<file path="config.mk">
export PLATFORM = ihp-sg13g2
export DESIGN_NAME = root_calc_controller
export DESIGN_NICKNAME = d
export VERILOG_FILES = /design/src/rtl/root_calc_controller.sv
export SDC_FILE = /design/constraint.sdc
export NUM_CORES = 1
export LEC_CHECK = 0
export BUFFER_PORTS_ARGS = -buffer_cell sg13g2_buf_2
export CORE_ASPECT_RATIO = 1.4
export CORE_MARGIN = 22
export CORE_UTILIZATION = 50
export CTS_CLUSTER_DIAMETER = 100
export DETAILED_ROUTE_END_ITERATION = 12
export GPL_TIMING_DRIVEN = 0
export PLACE_DENSITY = 0.76
export SKIP_CTS_REPAIR_TIMING = 1
export SYNTH_ARGS = -nofsm -noshare
export SYNTH_HDL_FRONTEND = slang
export SYNTH_SLANG_ARGS = --single-unit
</file>
<file path="constraint.sdc">
create_clock -name clk -period 1.7 [get_ports clk]
set_input_delay 0.17 -clock clk [delete_from_list [all_inputs] [get_ports clk]]
set_output_delay 0.17 -clock clk [all_outputs]
set_load 0.02 [all_outputs]
</file>
<file path="src/rtl/root_calc_controller.sv">
// Root calculator sequencer: accepts operand words, launches the root core,
// waits for its result (with timeout), and streams the result MSB-first.
//
// Ports:
//   clk, rst                  clock and synchronous active-high reset
//   in_word, in_word_ready    operand word and its 1-cycle valid pulse
//   core_operand, core_start  operand held for the core and its start pulse
//   core_done, core_result    core completion pulse and result
//   tx_data, tx_data_ready    byte and 1-cycle valid pulse to the transmitter
//   tx_busy                   transmitter busy; a byte is issued only when low
//   busy                      high whenever an operation is in progress
//   result_valid              1-cycle pulse after the last byte is issued
//   timeout_err               sticky core timeout flag
//   drop_count                saturating count of words dropped while busy
module root_calc_controller #(
   parameter int RESULT_WIDTH   = 16,
   parameter int TIMEOUT_CYCLES = 1024,
   parameter logic [RESULT_WIDTH-1:0] ERR_PATTERN = '1
) (
   input  logic                    clk,
   input  logic                    rst,
   input  logic [31:0]             in_word,
   input  logic                    in_word_ready,
   output logic [31:0]             core_operand,
   output logic                    core_start,
   input  logic                    core_done,
   input  logic [RESULT_WIDTH-1:0] core_result,
   output logic [7:0]              tx_data,
   output logic                    tx_data_ready,
   input  logic                    tx_busy,
   output logic                    busy,
   output logic                    result_valid,
   output logic                    timeout_err,
   output logic [7:0]              drop_count
);

   localparam int N_BYTES = RESULT_WIDTH / 8;
   localparam int CW      = $clog2(N_BYTES + 1);
   localparam int TW      = $clog2(TIMEOUT_CYCLES);

   typedef enum logic [2:0] {
      S_IDLE,
      S_START,
      S_WAIT,
      S_SEND,
      S_GAP,
      S_DONE
   } state_t;

   state_t                  state_q, state_d;
   logic [31:0]             operand_q, operand_d;
   logic                    start_q, start_d;
   logic [7:0]              txd_q, txd_d;
   logic                    txr_q, txr_d;
   logic                    busy_q, busy_d;
   logic                    rv_q, rv_d;
   logic                    terr_q, terr_d;
   logic [7:0]              drop_q, drop_d;
   logic [TW-1:0]           timer_q, timer_d;
   logic [CW-1:0]           cnt_q, cnt_d;
   logic [RESULT_WIDTH-1:0] shift_q, shift_d;

   // Output registers are loaded with the value belonging to the state being
   // entered, so each pulse appears during the cycle of its state.
   always_comb begin
      state_d   = state_q;
      operand_d = operand_q;
      start_d   = 1'b0;
      txd_d     = txd_q;
      txr_d     = 1'b0;
      rv_d      = 1'b0;
      terr_d    = terr_q;
      drop_d    = drop_q;
      timer_d   = timer_q;
      cnt_d     = cnt_q;
      shift_d   = shift_q;

      if (in_word_ready && state_q != S_IDLE && drop_q != 8'hFF)
         drop_d = drop_q + 8'd1;

      unique case (state_q)
         S_IDLE: begin
            if (in_word_ready) begin
               operand_d = in_word;
               start_d   = 1'b1;
               state_d   = S_START;
            end
         end
         S_START: begin
            timer_d = '0;
            state_d = S_WAIT;
         end
         S_WAIT: begin
            timer_d = timer_q + TW'(1);
            // A result arriving on the timeout cycle still wins.
            if (core_done) begin
               shift_d = core_result;
               cnt_d   = CW'(N_BYTES);
               state_d = S_SEND;
            end else if (timer_q == TW'(TIMEOUT_CYCLES - 1)) begin
               shift_d = ERR_PATTERN;
               terr_d  = 1'b1;
               cnt_d   = CW'(N_BYTES);
               state_d = S_SEND;
            end
         end
         S_SEND: begin
            if (!tx_busy) begin
               txd_d   = shift_q[RESULT_WIDTH-1 -: 8];
               txr_d   = 1'b1;
               shift_d = shift_q << 8;
               cnt_d   = cnt_q - CW'(1);
               state_d = S_GAP;
            end
         end
         // Gives the transmitter a cycle to raise tx_busy.
         S_GAP: begin
            if (cnt_q != '0) begin
               state_d = S_SEND;
            end else begin
               rv_d    = 1'b1;
               state_d = S_DONE;
            end
         end
         S_DONE: begin
            state_d = S_IDLE;
         end
         default: begin
            state_d = S_IDLE;
         end
      endcase

      busy_d = (state_d != S_IDLE);
   end

   always_ff @(posedge clk) begin
      if (rst) begin
         state_q   <= S_IDLE;
         operand_q <= '0;
         start_q   <= 1'b0;
         txd_q     <= '0;
         txr_q     <= 1'b0;
         busy_q    <= 1'b0;
         rv_q      <= 1'b0;
         terr_q    <= 1'b0;
         drop_q    <= '0;
         timer_q   <= '0;
         cnt_q     <= '0;
         shift_q   <= '0;
      end else begin
         state_q   <= state_d;
         operand_q <= operand_d;
         start_q   <= start_d;
         txd_q     <= txd_d;
         txr_q     <= txr_d;
         busy_q    <= busy_d;
         rv_q      <= rv_d;
         terr_q    <= terr_d;
         drop_q    <= drop_d;
         timer_q   <= timer_d;
         cnt_q     <= cnt_d;
         shift_q   <= shift_d;
      end
   end

   assign core_operand  = operand_q;
   assign core_start    = start_q;
   assign tx_data       = txd_q;
   assign tx_data_ready = txr_q;
   assign busy          = busy_q;
   assign result_valid  = rv_q;
   assign timeout_err   = terr_q;
   assign drop_count    = drop_q;

endmodule

</file>
# [Yosys cells after proc, flatten, opt, wreduce, memory -nomap -nowiden]
# Index checks and enable logic that the tools add are counted.
[totals] regBits=84 in_bits=53 output_inout_bits=53
[op_classes] reduce_logical=15 n_mux=18 eq_ne=8 n_addsub=3 bitwise_logic=5
[ops] op="16-bit two-way mux" n=3
[ops] op="16-bit one-hot mux with 2 select lines" n=1
[ops] op="10-bit one-hot mux with 2 select lines" n=1
[ops] op="3-bit two-way mux" n=5
[ops] op="3-bit one-hot mux with 5 select lines" n=1
[ops] op="10-bit by 1-bit adder with 10-bit output (second input constant)" n=1
[ops] op="10-bit equality test (second input constant)" n=1
[ops] op="8-bit by 1-bit adder with 8-bit output (second input constant)" n=1
[ops] op="8-bit inequality test (second input constant)" n=1
[ops] op="3-bit by 2-bit equality test with 1-bit output (second input constant)" n=2
[ops] op="2-bit two-way mux" n=3
[ops] op="3-bit AND reduction" n=2
[ops] op="2-bit nonzero test" n=3
[ops] op="3-bit nonzero test" n=2
[ops] op="2-bit OR reduction" n=3
[ops] op="1-bit inverter" n=5
[ops] op="2-bit one-hot mux with 2 select lines" n=1
[ops] op="2-bit AND reduction" n=2
[ops] op="3-bit by 1-bit equality test with 1-bit output (second input constant)" n=1
[ops] op="3-bit equality test (second input constant)" n=1
[ops] op="3-bit logical NOT" n=1
[ops] op="1-bit two-way mux" n=3
[ops] op="3-bit inequality test (second input constant)" n=1
[ops] op="1-bit logical AND" n=2
[ops] op="2 further kinds" n=2

# [Longest topological paths before layout]
# Gate-level depths: netlist of the first run.
[depth] word_depth=5 mapped_depth=7 ltp_nobuf=4

# [Least setup slack after synthesis of the first run]
# Ideal clock, no wire load.
[synth_timing] kind="register to register" start="register timer_q[3]" end="register cnt_q[1]" path_buffers=1 t_arrival_ns=1.028 required_ns=1.562 path_stages_with_launch=6 setup_slack_ns=0.534 cell_sequence="dfrbpq_1 -> nand4_1 -> nor4_2 -> a22oi_1 -> buf_4 -> a221oi_1"
[synth_via] elab_chain_cells=3
[synth_lines] element="from (decl)" line_no="59" rtl="logic [TW-1:0] timer_q, timer_d;"
[synth_lines] element="from (signal assigned)" line_no="160" rtl="timer_q <= timer_d;"
[synth_lines] element="10-bit equality test" line_no="100" rtl="end else if (timer_q == TW'(TIMEOUT_CYCLES - 1)) begin"
[synth_lines] element="3-bit inequality test (no line)"
[synth_lines] element="3-bit AND reduction (no line)"
[synth_lines] element="to (signal assigned)" line_no="161" rtl="cnt_q <= cnt_d;"
[synth_lines] element="to (decl)" line_no="60" rtl="logic [CW-1:0] cnt_q, cnt_d;"
# Every way passes these cells.
# A chain may end at the register's enable or synchronous reset.

# [Worst setup path after layout of the first run]
# Same ends and word-level chain as after synthesis.

==> impl_metrics.sql, run 1 <==
INSERT INTO impl_metrics (metric_group, metric, value, unit) VALUES
('power_and_ir_drop', 'cellLeakagePower', '333', 'nW'),
('global_routing', 'grt_antenna_before_repair', '0', ''),
('worst_hold_path', 'holdPathEnd', 'core_operand[11]', ''),
('clocking', 'post_cts_clock_slew_at_the_launch_and_capture_registers_of_the_worst_setup_and_hold_paths', '0.03', 'ns'),
('status', 'status', 'finished with violations', ''),
('finish', 'post_route_cells_drive_above_1_share', '18.7', '%'),
('synthesis', 'postSynth.topFlopCell', 'sg13g2_dfrbpq_1', ''),
('worst_setup_path', 'critical_path_class', 'reg2reg', ''),
('sta', 'fin_crit_sh', '91.6', '%'),
('clocking', 'later_pin_clock_latency_in_the_skew_report', '0.29', 'ns'),
('finish', 'design.final.nets', '727', ''),
('global_routing', 'grt_first_pass_wirelength', '25900', 'um'),
('die', 'floorplan.tapcells', '0', ''),
('die', 'design.portCount', '106', ''),
('worst_setup_path', 'worstSetupEndpointType', 'register', ''),
('placement', 'post-place-ws', '0.0707', 'ns'),
('sta', 'number_of_max_fanout_violations_in_the_final_report', '1', ''),
('drt', 'routed_wirelength', '17000', 'um'),
('power_and_ir_drop', 'fin_total_pwr', '5.34', 'mW'),
('synthesis', 'synthTopCellsByCount', '98 x sg13g2_nand2_1, 84 x sg13g2_dfrbpq_1, 67 x sg13g2_a21oi_1', ''),
('worst_setup_path', 'worst-r2r-setup-slack', '0.14', 'ns'),
('drt', 'dr.pass1.iters', '5', ''),
('synthesis', 'synth-seq-area-share', '56.0', '%'),
('status', 'failed_checks', 'fanout limit', ''),
('sta', 'drv_slew', '0', ''),
('clocking', 'cts-htree-levels', '4', ''),
('worst_setup_path', 'critical_path.max_fanout', '8', ''),
('die', 'dieArea', '0.0274', 'mm2'),
('placement', 'dp.final_hpwl', '13700', 'um'),
('worst_setup_path', 'r2r.worst_path.cells', '6', ''),
('drt', 'dr_wl_metal3', '6450', 'um'),
('synthesis', 'synth_most_common_cell', 'sg13g2_nand2_1', ''),
('drt', 'routed-wl-metal4', '807', 'um'),
('global_routing', 'grt_usage', '8.58', '%'),
('finish', 'post-route-cell-area', '0.00990', 'mm2'),
('synthesis', 'post_synth_main_area_contributors', 'sg13g2_dfrbpq_1 56%, sg13g2_nand2_1 9.7%, sg13g2_a21oi_1 8.3%', ''),
('sta', 'max_clock_freq', '642', 'MHz'),
('synthesis', 'synthesis.instances', '443', ''),
('worst_hold_path', 'worst_hold_startpoint', 'in_word[11]', ''),
('sta', 'timing.final.hold_violations', '0', ''),
('drt', 'route.detailed.drc', '0', ''),
('placement', 'buffer_ports.inserted', '104', ''),
('synthesis', 'netlist.top_cell.by_area', 'sg13g2_dfrbpq_1', ''),
('die', 'core', '0.0143', 'mm2'),
('worst_setup_path', 'setup.worst_path.start_class', 'register', ''),
('synthesis', 'ys_types', '30', ''),
('synthesis', 'ys_warn_count', '1', ''),
('die', 'floorplan.initialDensity', '51.4', '%'),
('placement', 'placedInstanceArea', '0.00907', 'mm2'),
('worst_setup_path', 'end_of_the_worst_register_to_register_path', 'cnt_q[1]', ''),
('placement', 'gp_congestion', '0.538', ''),
('run', 'maxCapViolCount', '0', ''),
('global_routing', 'first_global_vias', '3704', ''),
('sta', 'rsz0062_at_grt', 'false', ''),
('worst_setup_path', 'r2r_start', 'timer_q[3]', ''),
('die', 'die_h', '187', 'um'),
('power_and_ir_drop', 'power.ir.vdd_worst', '9040', 'uV'),
('drt', 'drt-vias-per-instance', '5.66', ''),
('sta', 'period_needed', '1.56', 'ns'),
('power_and_ir_drop', 'power.density', '540', 'mW/mm2'),
('sta', 'setup_total_negative_slack', '0', 'ns'),
('drt', 'drt-wirelength-per-cell', '24.9', 'um'),
('clocking', 'cts_made_buffers', '17', ''),
('sta', 'finClkSkew', '0.00393', 'ns'),
('global_routing', 'grt-ovfl-total', '0', ''),
('drt', 'detail_route.iter0.violations', '212', ''),
('clocking', 'tritoncts_clock_tree', 'done', ''),
('synthesis', 'ys_seq_elements', '84', ''),
('drt', 'drtAntennaViolNets', '0', ''),
('sta', 'fin_ws', '0.143', 'ns'),
('clocking', 'clock-sinks', '84', '');
-- cells in the final DEF (no fill, tap or decap), types with 3 or more instances in the layout --
cell type        Yosys  routed
sg13g2_dfrbpq_1     84      84
sg13g2_nand3b_1      4       4
sg13g2_o21ai_1      19      19
sg13g2_nor4_1        4       4
sg13g2_nand2_1      98      98
sg13g2_buf_16        0      16
sg13g2_a221oi_1      9       9
sg13g2_tiehi         1      84
sg13g2_buf_1        24      49
sg13g2_a21o_1        5       5
sg13g2_and2_1        6       6
sg13g2_or2_1         3       3
sg13g2_nor3_1        9       8
sg13g2_a21oi_1      67      67
sg13g2_mux2_1       15      15
sg13g2_inv_1        20      32
sg13g2_nor2_1       15      15
sg13g2_buf_2         2     106
sg13g2_nand4_1       5       5
sg13g2_nand3_1      24      24
sg13g2_nor2b_1      15      15
-- worst max path at each step --
| stage | startpoint | slack [ns] | to |
|---|---|---|---|
| 5_1_grt | timer_q[3] | 0.08 | cnt_q[1] |
| 3_5_place_dp | timer_q[3] | 0.07 | cnt_q[1] |
| 2_1_floorplan | timer_q[3] | 0.53 | cnt_q[1] |
| 6_report | timer_q[3] | 0.14 | cnt_q[1] |
| 4_1_cts | timer_q[3] | 0.04 | cnt_q[1] |
| 3_3_place_gp | timer_q[3] | 0.29 | cnt_q[1] |
-- power breakdown --
part           total [mW]  internal [mW]  switching (mW)
Combinational       0.441          0.164           0.277
Sequential           2.84           2.80          0.0340
Clock                2.06           1.43           0.634
-- kinds of logic after synthesis --
group,synth area share (%)
other,0.0988
DFF,56.0
buffers and inverters,4.30
and+or+nand+nor,21.7
muxes,3.70
AOI/OAI and AO/OA,13.6
xor gates and xnor gates,0.593
-- layout make-up --
cell class / instances / area (um2)
buffer: 27 / 207
sequential: 84 / 4120
clock buffer: 17 / 749
clock inverter: 12 / 65.3
tie: 84 / 610
fill: 695 / 4400
multi-input combinational: 311 / 2920
inverter: 20 / 109
timing repair buffer: 129 / 1120
-- worst max-delay path, stage by stage, from the launching register on --
cell             delay (ns)
sg13g2_dfrbpq_1        0.25
sg13g2_nand4_1         0.20
sg13g2_nor4_2          0.21
sg13g2_a22oi_1         0.21
sg13g2_buf_4           0.14
sg13g2_buf_1           0.20
sg13g2_a221oi_1        0.21
-- per-stage QoR --
| step | instances | utilization [%] |
|---|---|---|
| after global placement | 630 | 62.2 |
| after detailed placement | 654 | 63.4 |
| final | 684 | 69.2 |
| after floorplan | 526 | - |
| after global routing | 684 | 69.2 |
| after CTS | 683 | 69.1 |
-- sequential cells by signal (all words and copies together), names as in the netlist --
register       cells
tx_data_ready      1
result_valid       1
core_operand      32
shift_q           16
core_start         1
timer_q           10
tx_data            8
busy               1
drop_count         8
timeout_err        1
cnt_q              2
state_q            3
-- routing by layer --
layer	track usage (%)	part of all wire [%]
Metal2	24.2	57
Metal3	11.5	38
Metal4	0.0499	4.7
Metal5	0	0.012
No activity file was read; power rests on OpenSTA's default activity.
==> inputs of run 2 (changes only) <==
Settings changed: ABC_CLOCK_PERIOD_IN_PS from default to 1700, CTS_BUF_LIST from default to sg13g2_buf_8.
==> impl_metrics.sql, run 2 (synthesis gave the netlist of run 1 again) <==
INSERT INTO impl_metrics (metric_group, metric, value, unit) VALUES
('power_and_ir_drop', 'power_frac_comb', '9.7', '%'),
('clocking', 'cts_made_buffers', '17', ''),
('sta', 'rsz0062_at_grt', 'false', ''),
('sta', 'finClkSkew', '0.00580', 'ns'),
('power_and_ir_drop', 'power.density', '476', 'mW/mm2'),
('drt', 'routed_wirelength', '16800', 'um'),
('finish', 'design.final.nets', '727', ''),
('die', 'dieArea', '0.0274', 'mm2'),
('clocking', 'later_pin_clock_latency_in_the_skew_report', '0.23', 'ns'),
('power_and_ir_drop', 'power_switching_share', '18.3', '%'),
('status', 'status', 'finished with violations', ''),
('die', 'core', '0.0143', 'mm2'),
('clocking', 'cts-root-buf', 'sg13g2_buf_8', ''),
('worst_setup_path', 'setup.worst_path.start_class', 'register', ''),
('worst_setup_path', 'critical_path.max_fanout', '8', ''),
('global_routing', 'first_global_vias', '3620', ''),
('worst_setup_path', 'crit_arrival', '1.61', 'ns'),
('sta', 'report.final.setup_viol', '0', ''),
('power_and_ir_drop', 'portion_of_total_power_attributed_to_sequential_cells', '62.3', '%'),
('power_and_ir_drop', 'cell_internal_power', '3.71', 'mW'),
('sta', 'fin_crit_sh', '90.1', '%'),
('sta', 'drv_slew', '0', ''),
('sta', 'number_of_max_fanout_violations_in_the_final_report', '1', ''),
('finish', 'largest_register_ffs', '32', ''),
('finish', 'layout.cells.non_filler', '684', ''),
('global_routing', 'grt_usage', '8.40', '%'),
('drt', 'route.detailed.drc', '0', ''),
('clocking', 'ctsLongestPathBuffers', '2', ''),
('placement', 'cell_count_after_placement', '654', ''),
('power_and_ir_drop', 'clk_network_pwr_share', '28.0', '%'),
('global_routing', 'grt_antenna_before_repair', '0', ''),
('die', 'die_width', '146', 'um'),
('drt', 'detail_route.iter0.violations', '227', ''),
('drt', 'drt-wirelength-per-cell', '24.6', 'um'),
('global_routing', 'grt_first_pass_wirelength', '25300', 'um'),
('worst_setup_path', 'critical_path_class', 'reg2reg', ''),
('clocking', 'tritoncts_clock_tree', 'done', ''),
('clocking', 'post_cts_clock_slew_at_the_launch_and_capture_registers_of_the_worst_setup_and_hold_paths', '0.03', 'ns'),
('placement', 'buffer_ports.inserted', '104', ''),
('finish', 'antenna_cells', '0', ''),
('die', 'die_h', '187', 'um'),
('global_routing', 'grt-ovfl-total', '0', ''),
('placement', 'gp_congestion', '0.538', ''),
('global_routing', 'maximum_number_of_pins_on_one_net_before_global_route_repair', '17', ''),
('drt', 'dr.pass1.iters', '5', ''),
('die', 'floorplan.initialDensity', '51.4', '%'),
('drt', 'vias', '3844', ''),
('placement', 'dp.final_hpwl', '13700', 'um'),
('status', 'failed_checks', 'fanout limit', ''),
('sta', 'max_slew_margin', '83.0', '%'),
('power_and_ir_drop', 'power.ir.vdd_worst', '5330', 'uV'),
('die', 'floorplan.tapcells', '0', ''),
('die', 'design.portCount', '106', ''),
('sta', 'fin_hold_ws', '0.107', 'ns'),
('clocking', 'clock-sinks', '84', ''),
('finish', 'post-route-cell-area', '0.00955', 'mm2'),
('finish', 'post_route_cells_drive_above_1_share', '18.7', '%'),
('sta', 'max_clock_freq', '653', 'MHz'),
('sta', 'worst_pin_slew', '0.425', 'ns'),
('worst_hold_path', 'hold_class', 'in2reg', ''),
('placement', 'post-place-ws', '0.0707', 'ns'),
('run', 'maxCapViolCount', '0', ''),
('clocking', 'cts-htree-levels', '4', ''),
('finish', 'syn2layout_area_growth', '30.0', '%'),
('die', 'std_cell_rows', '37', ''),
('sta', 'period_needed', '1.53', 'ns'),
('power_and_ir_drop', 'cellLeakagePower', '345', 'nW'),
('sta', 'timing.final.hold_violations', '0', ''),
('sta', 'setup_total_negative_slack', '0', 'ns'),
('finish', 'layout_commonest_cell', 'sg13g2_buf_2', ''),
('worst_setup_path', 'worstPathRequired', '1.78', 'ns'),
('sta', 'fin_ws', '0.169', 'ns'),
('finish', 'mostFrequentLayoutCells', '106 x sg13g2_buf_2, 98 x sg13g2_nand2_1, 84 x sg13g2_dfrbpq_1, 84 x sg13g2_tiehi, 67 x sg13g2_a21oi_1', ''),
('worst_setup_path', 'worstSetupEndpointType', 'register', ''),
('drt', 'drtAntennaViolNets', '0', ''),
('placement', 'placedInstanceArea', '0.00907', 'mm2'),
('power_and_ir_drop', 'total_switching_power', '833', 'uW'),
('worst_setup_path', 'worst-r2r-setup-slack', '0.17', 'ns'),
('drt', 'drt-vias-per-instance', '5.62', '');
==> run 2: power groups by stage <==
| stage | combinational, mW | sequential (mW) | clock [mW] |
|---|---|---|---|
| 2_1_floorplan | 0.215 | 2.89 | 0 |
| 3_3_place_gp | 0.405 | 2.86 | 0 |
| 3_5_place_dp | 0.436 | 2.86 | 0 |
| 4_1_cts | 0.438 | 2.83 | 1.29 |
| 5_1_grt | 0.487 | 2.84 | 1.36 |
| 6_report | 0.440 | 2.83 | 1.27 |
==> run 2: cell type report <==
cell class                 count  area [um2]
multi-input combinational    311        2920
tie                           84         610
inverter                      20         109
clock inverter                12        65.3
fill                         727        4750
buffer                        27         207
clock buffer                  17         401
timing repair buffer         129        1120
sequential                    84        4120
==> run 2: final timing paths <==
kind	from	endpoint	depth (start not counted)
worst max-delay path	timer_q[3]	cnt_q[1]	6
worst min-delay path	in_word[25]	core_operand[25]	3
worst max register to register	timer_q[3]	cnt_q[1]	6
worst min register to register	cnt_q[1]	result_valid	1
==> run 2: critical path, cell delays in order, from the launching register on <==
cell and delay, ns:
sg13g2_dfrbpq_1 0.25, sg13g2_nand4_1 0.20, sg13g2_nor4_2 0.21, sg13g2_a22oi_1 0.19, sg13g2_buf_4 0.14, sg13g2_buf_1 0.19, sg13g2_a221oi_1 0.21
==> run 2: metrics by stage <==
step | utilization [%] | total power [mW]
2_1_floorplan | - | 3.10
3_3_place_gp | 62.2 | 3.26
3_5_place_dp | 63.4 | 3.30
4_1_cts | 66.7 | 4.56
5_1_grt | 66.8 | 4.69
6_report | 66.8 | 4.55
==> run 2: layer usage <==
layer	share of wire, %	GRT usage [%]	up-vias	wire (um)
Metal5	0.33	0	-	55
Metal4	5.4	0.150	6	903
Metal3	38	11.2	162	6330
Metal2	57	23.7	1701	9530
Metal1	-	-	1975	-
==> inputs of run 3 (changes only) <==
Settings changed: ABC_CLOCK_PERIOD_IN_PS 1700 to 1300, PLACE_DENSITY 0.76 to 0.91.
Clock period 1.7 ns to 1.3 ns, I/O delays scaled along.
==> impl_metrics.sql, run 3 (synthesis gave the netlist of run 1 again) <==
INSERT INTO impl_metrics (metric_group, metric, value, unit) VALUES
('status', 'status', 'finished with violations', ''),
('status', 'failed_checks', 'fanout limit', ''),
('finish', 'mostFrequentLayoutCells', '114 x sg13g2_buf_2, 97 x sg13g2_nand2_1, 84 x sg13g2_tiehi, 80 x sg13g2_dfrbpq_1, 67 x sg13g2_a21oi_1', ''),
('global_routing', 'maximum_number_of_pins_on_one_net_before_global_route_repair', '17', ''),
('clocking', 'tritoncts_clock_tree', 'done', ''),
('sta', 'finClkSkew', '0.00531', 'ns'),
('clocking', 'ctsLongestPathBuffers', '2', ''),
('power_and_ir_drop', 'cellLeakagePower', '342', 'nW'),
('sta', 'period_needed', '1.29', 'ns'),
('sta', 'max_clock_freq', '775', 'MHz'),
('die', 'die_h', '187', 'um'),
('die', 'design.portCount', '106', ''),
('placement', 'post-place-ws', '-0.301', 'ns'),
('sta', 'fin_ws', '0.00896', 'ns'),
('clocking', 'post_cts_clock_slew_at_the_launch_and_capture_registers_of_the_worst_setup_and_hold_paths', '0.03', 'ns'),
('drt', 'drt-wirelength-per-cell', '25.6', 'um'),
('global_routing', 'grt_usage', '8.64', '%'),
('drt', 'dr.pass1.iters', '5', ''),
('global_routing', 'first_global_vias', '3699', ''),
('placement', 'cell_count_after_placement', '654', ''),
('drt', 'route.detailed.drc', '0', ''),
('die', 'std_cell_rows', '37', ''),
('finish', 'post_route_cells_drive_above_1_share', '22.6', '%'),
('global_routing', 'grt-ovfl-total', '0', ''),
('finish', 'syn2layout_area_growth', '34.4', '%'),
('sta', 'max_slew_margin', '78.2', '%'),
('worst_setup_path', 'worstPathRequired', '1.37', 'ns'),
('worst_hold_path', 'worst_hold_startpoint', 'in_word[14]', ''),
('power_and_ir_drop', 'power.density', '611', 'mW/mm2'),
('placement', 'buffer_ports.inserted', '104', ''),
('clocking', 'cts-root-buf', 'sg13g2_buf_8', ''),
('drt', 'vias', '4119', ''),
('sta', 'report.final.setup_viol', '0', ''),
('finish', 'layout.cells.non_filler', '704', ''),
('finish', 'layout_commonest_cell', 'sg13g2_buf_2', ''),
('finish', 'largest_register_ffs', '32', ''),
('power_and_ir_drop', 'power.ir.vdd_worst', '10000', 'uV'),
('sta', 'fin_hold_ws', '0.0703', 'ns'),
('clocking', 'clock-sinks', '84', ''),
('global_routing', 'grt_antenna_before_repair', '0', ''),
('worst_setup_path', 'setup.worst_path.start_class', 'register', ''),
('drt', 'drtAntennaViolNets', '0', ''),
('worst_setup_path', 'critical_path.max_fanout', '7', ''),
('die', 'die_width', '146', 'um'),
('die', 'floorplan.initialDensity', '51.4', '%'),
('worst_setup_path', 'worstSetupEndpointType', 'register', ''),
('sta', 'number_of_max_fanout_violations_in_the_final_report', '1', ''),
('placement', 'dp.final_hpwl', '14000', 'um'),
('worst_hold_path', 'hold_class', 'in2reg', ''),
('finish', 'antenna_cells', '0', ''),
('die', 'dieArea', '0.0274', 'mm2'),
('clocking', 'cts-htree-levels', '4', ''),
('global_routing', 'grt_first_pass_wirelength', '26100', 'um'),
('worst_setup_path', 'critical_path_class', 'reg2reg', ''),
('clocking', 'cts_made_buffers', '17', ''),
('finish', 'design.final.nets', '747', ''),
('placement', 'gp_congestion', '0.538', ''),
('drt', 'detail_route.iter0.violations', '335', ''),
('sta', 'timing.final.hold_violations', '0', ''),
('run', 'maxCapViolCount', '0', ''),
('die', 'core', '0.0143', 'mm2'),
('worst_setup_path', 'crit_arrival', '1.36', 'ns'),
('drt', 'routed_wirelength', '18000', 'um'),
('sta', 'drv_slew', '0', ''),
('drt', 'drt-vias-per-instance', '5.85', ''),
('clocking', 'later_pin_clock_latency_in_the_skew_report', '0.23', 'ns'),
('worst_setup_path', 'critical_path.startpoint', 'state_q[2]', ''),
('worst_setup_path', 'r2r_start', 'state_q[2]', ''),
('die', 'floorplan.tapcells', '0', ''),
('sta', 'worst_pin_slew', '0.547', 'ns'),
('sta', 'fin_crit_sh', '99.3', '%');
==> run 3: cell types whose count changed in the layout (fill, tap and decap cells not counted), sizes merged <==
| cell | change |
|---|---|
| buf | +20 |
==> run 3: where the power goes <==
part	internal (mW)	switching, mW
clock	0.979	0.679
sequential	3.66	0.0460
combinational	0.275	0.390
total	4.92	1.12
==> run 3: path summary, 6_finish.rpt <==
| path | end | slack, ns | cells past startpoint |
|---|---|---|---|
| setup / recovery | shift_q[0] | 0.009 | 3 |
| hold / removal | core_operand[14] | 0.07 | 3 |
| setup reg to reg | shift_q[0] | 0.009 | 3 |
| hold reg to reg | result_valid | 0.29 | 1 |
==> run 3: area by class of cell <==
cell class                      instances  area (um2)
Buffer                                 25         249
Clock buffer                           17         401
Clock inverter                         12        65.3
Fill cell                             643        4430
Inverter                               20         109
Multi-Input combinational cell        311        2940
Sequential cell                        84        4120
Tie cell                               84         610
Timing Repair Buffer                  151        1370
==> run 3: per-stage QoR <==
step / util, % / instance area (um2) / power [mW] / setup TNS (ns)
after CTS: 66.7 / 9530 / 5.97 / -10.17
after global routing: 69.0 / 9870 / 6.22 / -0.175
after global placement: 62.2 / 8890 / 4.26 / -1.28
after floorplan: - / 7950 / 4.06 / 0
after detailed placement: 63.4 / 9070 / 4.31 / -9.34
final: 69.0 / 9870 / 6.03 / 0
==> run 3: metal layers <==
layer / wire length [um] / part of all wire, % / vias up / GRT usage [%]
Metal1: - / - / 2009 / -
Metal2: 10600 / 59 / 1888 / 25.5
Metal3: 6230 / 35 / 218 / 10.4
Metal4: 1160 / 6.4 / 4 / 0.515
Metal5: 33 / 0.18 / - / 0
==> run 3: worst max-delay path, cell delays in order, from the launching register on <==
cell,delay (ns)
sg13g2_dfrbpq_1,0.25
sg13g2_nand2b_2,0.18
sg13g2_nor3_1,0.45
sg13g2_a221oi_1,0.25
